$ cat config.mk
export PLATFORM = ihp-sg13g2
export DESIGN_NAME = traffic_timer
export DESIGN_NICKNAME = d
export VERILOG_FILES = /design/src/rtl/traffic_pkg.sv /design/src/rtl/mod_n_counter.sv /design/src/rtl/traffic_timer.sv
export SDC_FILE = /design/constraint.sdc
export NUM_CORES = 1
export LEC_CHECK = 0
export ABC_AREA = 1
export BUFFER_PORTS_ARGS = -buffer_cell sg13g2_buf_4
export CAP_MARGIN = 0
export CORE_AREA = 20 20 83 86
export DETAILED_ROUTE_END_ITERATION = 8
export DIE_AREA = 0 0 103 106
export GPL_TIMING_DRIVEN = 0
export PLACE_DENSITY = 0.6
export SETUP_SLACK_MARGIN = 0.1
export SYNTH_ARGS = -nofsm -noshare
export SYNTH_HDL_FRONTEND = slang
export SYNTH_SLANG_ARGS = --single-unit
$ cat constraint.sdc
create_clock -name CLK -period 0.84 [get_ports CLK]
set_input_delay 0.084 -clock CLK [delete_from_list [all_inputs] [get_ports CLK]]
set_output_delay 0.084 -clock CLK [all_outputs]
set_load 0.005 [all_outputs]
$ cat src/rtl/traffic_pkg.sv
// Shared constants and light-state encoding for the traffic-light controller
// and its timer responder.
package traffic_pkg;

  localparam int SHORT_CNT_DEF = 2;
  localparam int LONG_CNT_DEF  = 10;
  localparam int CNT_W_DEF     = 4;

  typedef enum logic [1:0] {
    LIGHT_RED    = 2'd0,
    LIGHT_GREEN  = 2'd1,
    LIGHT_YELLOW = 2'd2
  } light_e;

endpackage

$ cat src/rtl/mod_n_counter.sv
// Modulo-N counter: advances on INC, wraps to 0 after N-1 and flags the wrap
// combinationally so the parent can register its own terminal-count pulse.
module mod_n_counter #(
  parameter int N = 2,
  parameter int W = 2
) (
  input  logic         CLK,
  input  logic         RST_N,
  input  logic         CLR,
  input  logic         INC,
  output logic [W-1:0] Q,
  output logic         WRAP
);

  // Using >= keeps the counter bounded even if it ever sits above N-1.
  assign WRAP = INC && (Q >= W'(N - 1));

  always_ff @(posedge CLK or negedge RST_N) begin
    if (!RST_N) begin
      Q <= '0;
    end else if (CLR) begin
      Q <= '0;
    end else if (WRAP) begin
      Q <= '0;
    end else if (INC) begin
      Q <= Q + 1'b1;
    end
  end

endmodule

$ cat src/rtl/traffic_timer.sv
// Timer responder for the traffic-light FSM: prescaled short/long terminal-count
// pulses. Define TRAFFIC_TIMER_STICKY_EN to make TC_2/TC_10 sticky until cleared.
module traffic_timer
  import traffic_pkg::*;
#(
  parameter int CLK_DIV   = 1,
  parameter int SHORT_CNT = SHORT_CNT_DEF,
  parameter int LONG_CNT  = LONG_CNT_DEF,
  parameter int CNT_W     = CNT_W_DEF,
  parameter int DIV_W     = 8
) (
  input  logic             CLK,
  input  logic             RST_N,
  input  logic             RST_Q,
  input  logic             EN,
  output logic             TC_2,
  output logic             TC_10,
  output logic [CNT_W-1:0] Q2,
  output logic [CNT_W-1:0] Q10,
  output logic             TICK
);

  logic [DIV_W-1:0] prescale;
  logic             tick;
  logic             wrap_short;
  logic             wrap_long;

  assign tick = EN && (prescale == DIV_W'(CLK_DIV - 1));

  // TICK follows tick directly; tick is already low whenever EN is low.
  always_ff @(posedge CLK or negedge RST_N) begin
    if (!RST_N) begin
      prescale <= '0;
      TICK     <= 1'b0;
    end else if (RST_Q) begin
      prescale <= '0;
      TICK     <= 1'b0;
    end else begin
      TICK <= tick;
      if (EN) begin
        prescale <= tick ? '0 : prescale + 1'b1;
      end
    end
  end

  mod_n_counter #(
    .N (SHORT_CNT),
    .W (CNT_W)
  ) u_short (
    .CLK   (CLK),
    .RST_N (RST_N),
    .CLR   (RST_Q),
    .INC   (tick),
    .Q     (Q2),
    .WRAP  (wrap_short)
  );

  mod_n_counter #(
    .N (LONG_CNT),
    .W (CNT_W)
  ) u_long (
    .CLK   (CLK),
    .RST_N (RST_N),
    .CLR   (RST_Q),
    .INC   (tick),
    .Q     (Q10),
    .WRAP  (wrap_long)
  );

  // A clear on the same edge as a wrap suppresses the pulse.
  always_ff @(posedge CLK or negedge RST_N) begin
    if (!RST_N) begin
      TC_2  <= 1'b0;
      TC_10 <= 1'b0;
    end else if (RST_Q) begin
      TC_2  <= 1'b0;
      TC_10 <= 1'b0;
    end else begin
`ifdef TRAFFIC_TIMER_STICKY_EN
      TC_2  <= TC_2 | wrap_short;
      TC_10 <= TC_10 | wrap_long;
`else
      TC_2  <= wrap_short;
      TC_10 <= wrap_long;
`endif
    end
  end

endmodule

==> impl_metrics.yaml, run 1 <==
clock_network:
  cts_tree: "done"
  clk_pin_slew_ns: 0.06
  cts_buffers: 5
  cts.sinks: 19
  clk_root_buffer_cell: "buf_2"
  htreeDepth: 2
  cts_hold_buffers: 0
  clk_latency_ns: 0.19
  clk_path_buf_depth: 2
synthesis:
  synth_top_area_share_pct: 59.7
  syn-instance-count: 95
  synth_top_area_cell: "dfrbpq_1"
  syn_area_um2: 1560
  ys_seq_area_share_pct: 59.7
  ys_types: 19
  synth.top_cells.by_area: "dfrbpq_1, nand2_1, nor2_1"
  synth_fp_nets: 99
  yosysWarnings: 1
  synth_seq_cells: 19
  syn_avg_cell_area_um2: 16.4
global_route:
  grt_overflow_total: 0
  antenna_found_initial: 0
  gr-usage-metal2_pct: 11.4
  use_metal3_pct: 6.55
  grt.metal4_usage_pct: 0
  grt_pass1_vias: 836
  grt_pass1_wl_um: 5050
  grt_busiest_layer: "Metal2"
  grt_usage_pct: 4.32
  grt_start_max_net_pins: 9
critical_path:
  path_max_fanout: 4
  critical_path_class: "flip-flop to flip-flop"
  cp-end-kind: "flip-flop"
  critPathLaunchType: "flip-flop"
  crit_chain: "nand3_1, nor3_2, buf_1, nand4_1, nand2_1, nor2b_1"
  cp_slowest_cell: "dfrbpq_2"
  startpoint: "prescale[0]$_DFFE_PN0P_"
  cp.required_ns: 0.92
  reg2reg_slack_ns: -0.06
  crit_end: "prescale[7]$_DFFE_PN0P_"
  rr_startpoint: "prescale[0]$_DFFE_PN0P_"
  arrival_ns: 0.98
  r2r_end: "prescale[7]$_DFFE_PN0P_"
  reg2regPathDepth: 6
  critPathMaxStageDelay_ns: 0.22
timing:
  tightest_slew_ns: 0.235
  fin_crit_ns: 0.901
  setup_violations: 14
  fmax_mhz: 1110
  setup_tns_ns: -0.501
  relSlewSlack_pct: 90.6
  fin_skew_ns: 0.0107
  hold_viol_final: 0
  fanout_violations: 0
  drv_slew: 0
  rsz0062_at_grt: "yes"
  worst_slack_ns: -0.0610
  final.period_utilization_pct: 107
detailed_routing:
  routed_wl_um: 2950
  vias: 771
  ant_nets: 0
  drc: 0
  avgViaCountPerCell: 5.35
  dr.pass1.iters: 4
  wl_per_cell_um: 20.5
  drt_iter0_markers: 28
floorplanning:
  start_util_pct: 41.3
  io_pins: 15
  die_w_um: 103
  die-area_um2: 10900
  tapCellCount: 0
  rows: 16
  fp.coreArea_um2: 3770
  dieHeight_um: 106
cells_and_area:
  diodes: 0
  drive_above_1_share_pct: 38.2
  seq_area_um2: 947
  nets: 147
  mostFrequentLayoutCells: "buf_1, buf_4"
  multi_input_area_um2: 606
  syn2layout_area_growth_pct: 35.7
  n_fill_cell: 212
  layout_commonest_cell: "buf_1"
  finalInstanceArea_um2: 2120
worst_hold_path:
  min_path_type: "input pin to flip-flop"
  hp-start: "RST_Q"
power_and_ir_drop:
  p_clk_share_pct: 19.5
  combPwrFrac_pct: 8.6
  p_sw_w: 0.000292
  seqPwrFrac_pct: 71.9
  power_leakage_nw: 115
  power.density_nw_per_um2: 836
  switching_share_pct: 16.5
  vdd_ir_drop_max_mv: 3.00
  internal_power_w: 0.00148
placement:
  place_area_um2: 1780
  place_hpwl_um: 1910
  gp_congestion: 0.490
  place.port_buffers: 13
status:
  status: "complete, but fails checks"
  violations: "setup timing"
run:
  drv_cap: 0
[metrics by stage]
step	cells	util, %	hold WS (ns)	total power (W)	setup WS [ns]
2_1_floorplan	95	-	0.181	0.00133	0.0243
3_5_place_dp	112	47.2	0.243	0.00140	-0.0791
6_report	144	56.1	0.0422	0.00177	-0.0610
3_3_place_gp	108	46.4	0.281	0.00139	-0.0660
4_1_cts	141	54.8	0.0438	0.00176	-0.0296
5_1_grt	144	56.1	0.0369	0.00184	-0.161
[cell type report]
class,instances,area share (%)
Inverter,13,3.86
Buffer,1,0.343
Timing Repair Buffer,41,19.3
Clock inverter,1,0.257
Sequential cell,19,44.8
Multi-Input combinational cell,62,28.6
Clock buffer,7,2.83
[kinds of logic (layout without fill, tap and decap cells)]
family / count (synthesis) / after routing / share of synthesized area [%]
xor gates and xnor gates: 2 / 2 / 1.86
AOI/OAI and AO/OA: 7 / 7 / 4.07
DFF: 19 / 19 / 59.7
and+or+nand+nor: 53 / 53 / 29.0
buffers and inverters: 14 / 63 / 5.36
[worst min path at each step]
stage	endpoint	slack (ns)	cells after the start
floorplan	TC_10$_DFF_PN0_	0.18	0
global route	prescale[1]$_DFFE_PN0P_	0.04	2
CTS	prescale[1]$_DFFE_PN0P_	0.04	2
finish	prescale[1]$_DFFE_PN0P_	0.04	2
detailed placement	prescale[1]$_DFFE_PN0P_	0.24	2
global placement	u_short.Q[2]$_DFFE_PN0P_	0.28	1
[metal layers]
| metal | wire (um) | vias to the layer above | part of all wire, % |
|---|---|---|---|
| Metal3 | 1270 | 20 | 43 |
| Metal2 | 1590 | 335 | 54 |
| Metal1 | - | 414 | - |
| Metal4 | 74 | 2 | 2.5 |
| Metal5 | 13 | - | 0.44 |
[Yosys cell counts (all sizes together)]
master	number
inv	13
nand4	1
nand2b	1
xnor2	1
nor2b	5
buf	1
dfrbpq	19
nand3b	2
nor3	8
xor2	1
nor4	1
nand3	5
nand2	14
o21ai	5
a21oi	2
nor2	16
[sequential cells by signal, summed over array words and instances (netlist names)]
register	cells
TICK	1
u_long.Q	4
u_short.Q	4
prescale	8
TC_10	1
TC_2	1
[power groups by stage]
| stage | registers (W) | clock network, W | logic, W |
|---|---|---|---|
| after global placement | 0.00129 | 0 | 0.000103 |
| after floorplan | 0.00129 | 0 | 0.0000493 |
| after CTS | 0.00127 | 0.000353 | 0.000140 |
| after detailed placement | 0.00129 | 0 | 0.000109 |
| final | 0.00127 | 0.000345 | 0.000152 |
| after global routing | 0.00127 | 0.000395 | 0.000172 |
[critical path: cells and delay by family (launching register included)]
family	cells	cell delay, ns
simple gates	5	0.46
flops	1	0.22
buf+inv	1	0.13
[timing repair]
action	in CTS	in global routing
setup buffers	21	3
setup endpoints to repair	16	18
gates cloned	0	0
gates resized for setup	22	7
pin swaps	14	8
No activity file was read; power rests on OpenSTA's default activity.
==> inputs of run 2 (changes only) <==
PLACE_DENSITY = 0.67   (was 0.6)
==> run 2 against run 1 <==
Effect of this change: the run still ends with setup timing unresolved; final cell count is 4.9% lower; via count fell by 2.1%; total power fell by 0.78%; worst hold slack better by 0.0081 ns; non-clock buffer count is 7 lower; highest routed layer is now Metal4; utilization fell by 2.4 points; sequential cell count unchanged; worst setup slack got worse by 0.078 ns; cell area shrank 4.3%; sequential share of layout area grew 2.0 points; clock power grew 2%.
==> impl_metrics.yaml, run 2 (synthesis gave the netlist of run 1 again) <==
timing:
  drv_slew: 0
  fin_crit_ns: 0.979
  fmax_mhz: 1020
  fin_skew_ns: 0.0134
  final.period_utilization_pct: 117
  rsz0062_at_grt: "yes"
  hold_viol_final: 0
  tightest_slew_ns: 0.254
  timing.hold.ws_ns: 0.0503
  fanout_violations: 0
  relSlewSlack_pct: 89.9
  setup_violations: 11
  worst_slack_ns: -0.139
cells_and_area:
  nets: 140
  largest_reg_flops: 8
  syn2layout_area_growth_pct: 29.9
  diodes: 0
  reg_top3: "prescale (8), u_long.Q (4), u_short.Q (4)"
  mostFrequentLayoutCells: "buf_1, buf_4, nand2_1"
  layout_commonest_cell: "buf_1"
  regMostFlops: "prescale"
  drive_above_1_share_pct: 33.6
clock_network:
  cts.sinks: 19
  cts_buffers: 5
  clk_path_buf_depth: 2
  cts_tree: "done"
  htreeDepth: 2
  clk_pin_slew_ns: 0.06
  clk_root_buffer_cell: "buf_2"
  clk_latency_ns: 0.20
status:
  violations: "setup timing"
  status: "complete, but fails checks"
worst_hold_path:
  min_path_type: "input pin to flip-flop"
floorplanning:
  start_util_pct: 41.3
  fp.coreArea_um2: 3770
  io_pins: 15
  dieHeight_um: 106
  rows: 16
  die_w_um: 103
  tapCellCount: 0
  die-area_um2: 10900
power_and_ir_drop:
  p_clk_share_pct: 20.0
  p_sw_w: 0.000290
  total_power_w: 0.00175
  switching_share_pct: 16.5
  combPwrFrac_pct: 7.7
  internal_power_w: 0.00146
  power_leakage_nw: 116
  seqPwrFrac_pct: 72.2
  vdd_ir_drop_max_mv: 11.0
  power.density_nw_per_um2: 866
placement:
  gp_congestion: 0.487
  place.port_buffers: 13
  place_hpwl_um: 1980
critical_path:
  cp.buffers_inverters: 4
  critPathLaunchType: "flip-flop"
  cp-end-kind: "flip-flop"
  path_delay_family: "simple AND/OR/NAND/NOR gates"
  arrival_ns: 1.04
  critPathMaxStageDelay_ns: 0.21
  crit_chain: "nand3_1, buf_1, buf_1, buf_1, buf_2, nor2_2, nor2_1, nor3_1"
  path_max_fanout: 4
  cp_slowest_cell: "dfrbpq_2"
  critical_path_class: "flip-flop to flip-flop"
  cpMostUsedCell: "buf_1"
  cp.required_ns: 0.90
global_route:
  grt_overflow_total: 0
  antenna_found_initial: 0
  grt_usage_pct: 3.96
  grt_pass1_vias: 775
  grt_start_max_net_pins: 9
  grt_pass1_wl_um: 4620
detailed_routing:
  wl_per_cell_um: 20.9
  ant_nets: 0
  vias: 755
  routed_wl_um: 2870
  drc: 0
  dr.pass1.iters: 4
  drt_iter0_markers: 32
  avgViaCountPerCell: 5.51
run:
  drv_cap: 0
[run 2: worst paths after layout]
kind,from,endpoint,slack [ns],cells after the start
max in group asynchronous,RST_N,TICK$_DFF_PN0_,0.32,3
worst min register to register,u_short.Q[3]$_DFFE_PN0P_,u_short.Q[3]$_DFFE_PN0P_,0.30,1
worst min-delay path,RST_Q,prescale[1]$_DFFE_PN0P_,0.05,2
worst max-delay path,prescale[0]$_DFFE_PN0P_,prescale[3]$_DFFE_PN0P_,-0.14,8
worst max register to register,prescale[0]$_DFFE_PN0P_,prescale[3]$_DFFE_PN0P_,-0.14,8
min in group asynchronous,RST_N,u_short.Q[0]$_DFFE_PN0P_,0.20,2
[run 2: area by class of cell]
type / instances / area [um2]
buffer: 1 / 7.26
fill: 233 / 1750
clock buffer: 7 / 59.9
inverter: 13 / 81.6
multi-input combinational: 62 / 577
sequential: 19 / 947
timing repair buffer: 34 / 347
clock inverter: 1 / 5.44
[run 2: through the flow]
stage          std cells  util (%)  setup WS, ns  TNS [ns]  cell area, um2
2_1_floorplan         95         -        0.0243         0            1560
3_3_place_gp         108      46.4       -0.0647    -0.463            1750
3_5_place_dp         112      47.2       -0.0867    -0.517            1780
4_1_cts              132      52.0       -0.0517    -0.255            1960
5_1_grt              137      53.7        -0.196     -1.76            2020
6_report             137      53.7        -0.139    -0.679            2020
[run 2: what timing repair did]
item                       CTS  global route
resized for setup           11            10
hold buffers                 0             0
pin swaps                    8            14
cloned                       0             0
setup buffers               12             5
setup endpoints to repair   16            18
[run 2: power by group through the flow]
| stage | Sequential, W | Combinational, W | Clock [W] |
|---|---|---|---|
| final | 0.00127 | 0.000136 | 0.000351 |
| after global routing | 0.00127 | 0.000151 | 0.000401 |
| after CTS | 0.00127 | 0.000127 | 0.000363 |
| after detailed placement | 0.00129 | 0.000108 | 0 |
| after global placement | 0.00129 | 0.000102 | 0 |
| after floorplan | 0.00129 | 0.0000493 | 0 |
[run 2: layer usage]
metal	track usage (%)	part of all wire, %	routed length, um
Metal5	0	0	0
Metal4	0.0460	0.87	25
Metal3	6.55	45	1280
Metal2	9.70	55	1560
==> inputs of run 3 (changes only) <==
BUFFER_PORTS_ARGS = -buffer_cell sg13g2_buf_2   (was -buffer_cell sg13g2_buf_4)
RECOVER_POWER = 100   (was unset)
==> run 3 against run 2 <==
Effect of this change: the run still ends with setup timing unresolved; clock power about the same; critical path type unchanged; non-clock buffer count is the same; wire length is 2.9% higher; die area unchanged; largest cell class unchanged; sequential cell count unchanged; total power down 1.6%; worst hold slack got worse by 0.017 ns; critical path depth stayed put; via count rose by 3.7%; clock-buffer cell count unchanged.
==> impl_metrics.yaml, run 3 (synthesis gave the netlist of run 1 again) <==
floorplanning:
  dieHeight_um: 106
  fp.coreArea_um2: 3770
  rows: 16
  die_w_um: 103
  tapCellCount: 0
  die-area_um2: 10900
  start_util_pct: 41.3
  io_pins: 15
critical_path:
  arrival_ns: 1.04
  cp.required_ns: 0.92
  critical_path_class: "flip-flop to flip-flop"
  critPathLaunchType: "flip-flop"
  path_max_fanout: 4
  cp-end-kind: "flip-flop"
power_and_ir_drop:
  power_leakage_nw: 122
  combPwrFrac_pct: 6.2
  p_clk_share_pct: 20.5
  p_sw_w: 0.000287
  seqPwrFrac_pct: 73.4
  internal_power_w: 0.00144
  total_power_w: 0.00173
  power.density_nw_per_um2: 899
  vdd_ir_drop_max_mv: 5.93
  switching_share_pct: 16.6
timing:
  fanout_violations: 0
  tightest_slew_ns: 0.228
  fin_skew_ns: 0.0118
  relSlewSlack_pct: 90.9
  final.period_utilization_pct: 115
  fin_crit_ns: 0.967
  fmax_mhz: 1030
  hold_viol_final: 0
  setup_violations: 16
  rsz0062_at_grt: "yes"
  worst_slack_ns: -0.127
  timing.hold.ws_ns: 0.0332
  drv_slew: 0
cells_and_area:
  seq_area_um2: 942
  mostFrequentLayoutCells: "buf_1, dfrbpq_1, nand2_1"
  syn2layout_area_growth_pct: 23.2
  layout_commonest_cell: "buf_1"
  regMostFlops: "prescale"
  multi_input_area_um2: 570
  nets: 140
  largest_reg_flops: 8
  reg_top3: "prescale (8), u_long.Q (4), u_short.Q (4)"
  finalInstanceArea_um2: 1920
  diodes: 0
  n_fill_cell: 226
  drive_above_1_share_pct: 19.0
clock_network:
  cts.sinks: 19
  htreeDepth: 2
  cts_buffers: 5
  clk_latency_ns: 0.20
  clk_pin_slew_ns: 0.06
  clk_root_buffer_cell: "buf_2"
  cts_tree: "done"
  clk_path_buf_depth: 2
global_route:
  antenna_found_initial: 0
  grt_usage_pct: 3.87
  grt_overflow_total: 0
  grt_start_max_net_pins: 9
  grt_pass1_vias: 704
  grt_pass1_wl_um: 4380
detailed_routing:
  routed_wl_um: 2950
  wl_metal3_um: 1260
  avgViaCountPerCell: 5.72
  drc: 0
  ant_nets: 0
  wl_metal2_um: 1590
  vias: 783
  drt_iter0_markers: 34
  wl_metal4_um: 75
  dr.pass1.iters: 4
  wl_per_cell_um: 21.5
  highest_layer: "Metal5"
placement:
  place_hpwl_um: 2110
  pre_cts_ws_ns: -0.0985
  place_area_um2: 1710
  gp_congestion: 0.485
  place.port_buffers: 13
status:
  status: "complete, but fails checks"
  violations: "setup timing"
run:
  drv_cap: 0
worst_hold_path:
  min_path_type: "input pin to flip-flop"
-- run 3: cell count changes in the layout (fill, tap and decap cells not counted) --
| cell | delta |
|---|---|
| nand2_2 | -2 |
| buf_1 | +13 |
| inv_1 | +2 |
| dfrbpq_1 | +3 |
| buf_2 | -1 |
| inv_2 | -2 |
| buf_4 | -12 |
| dfrbpq_2 | -3 |
| nand2_1 | +2 |
-- run 3: power groups by stage --
stage	sequential [W]	combinational, W	clock, W
after floorplan	0.00129	0.0000493	0
after global placement	0.00129	0.0000908	0
after detailed placement	0.00129	0.0000993	0
after CTS	0.00127	0.000106	0.000367
after global routing	0.00127	0.000119	0.000401
final	0.00127	0.000107	0.000353
-- run 3: per-stage QoR --
stage               utilization, %  std cells  TNS (ns)
global route                  50.9        137     -2.30
detailed placement            45.3        112    -0.728
global placement              44.5        108    -0.480
finish                        50.9        137    -0.927
CTS                           49.3        130    -0.403
floorplan                        -         95         0
-- run 3: layout make-up --
cell class	count	area share (%)
multi-input cells	62	29.7
inverters	13	4.06
plain buffers	1	0.378
clock inverters	1	0.284
flip-flops and latches	19	49.1
clock buffers	7	3.12
repair buffers	34	13.4
-- run 3: timing repair --
| item | in CTS | in global routing |
|---|---|---|
| resized for setup | 6 | 7 |
| setup buffers | 10 | 7 |
| endpoints found under the setup margin | 16 | 18 |
| pin swaps | 6 | 6 |
| hold buffers | 0 | 0 |
-- run 3: path summary, 6_finish.rpt --
kind	startpoint	to	slack, ns	cells past startpoint
min in group asynchronous	RST_N	u_long.Q[0]$_DFFE_PN0P_	0.31	2
setup / recovery	prescale[1]$_DFFE_PN0P_	prescale[2]$_DFFE_PN0P_	-0.13	8
hold reg to reg	u_short.Q[2]$_DFFE_PN0P_	u_short.Q[2]$_DFFE_PN0P_	0.29	1
hold / removal	RST_Q	prescale[1]$_DFFE_PN0P_	0.03	2
setup reg to reg	prescale[1]$_DFFE_PN0P_	prescale[2]$_DFFE_PN0P_	-0.13	8
max in group asynchronous	RST_N	u_short.Q[3]$_DFFE_PN0P_	0.32	3
-- run 3: critical path, cell delays in order, from the launching register on --
cell and delay [ns]:
dfrbpq_2 0.21, nand3_1 0.13, buf_1 0.10, buf_1 0.07
buf_1 0.07, buf_2 0.08, nor2_2 0.07, buf_1 0.08
nor3_1 0.04
-- run 3: layer usage --
metal,vias up,track usage [%]
Metal5,-,0
Metal4,5,0
Metal3,31,6.06
Metal2,342,10.0
Metal1,405,-
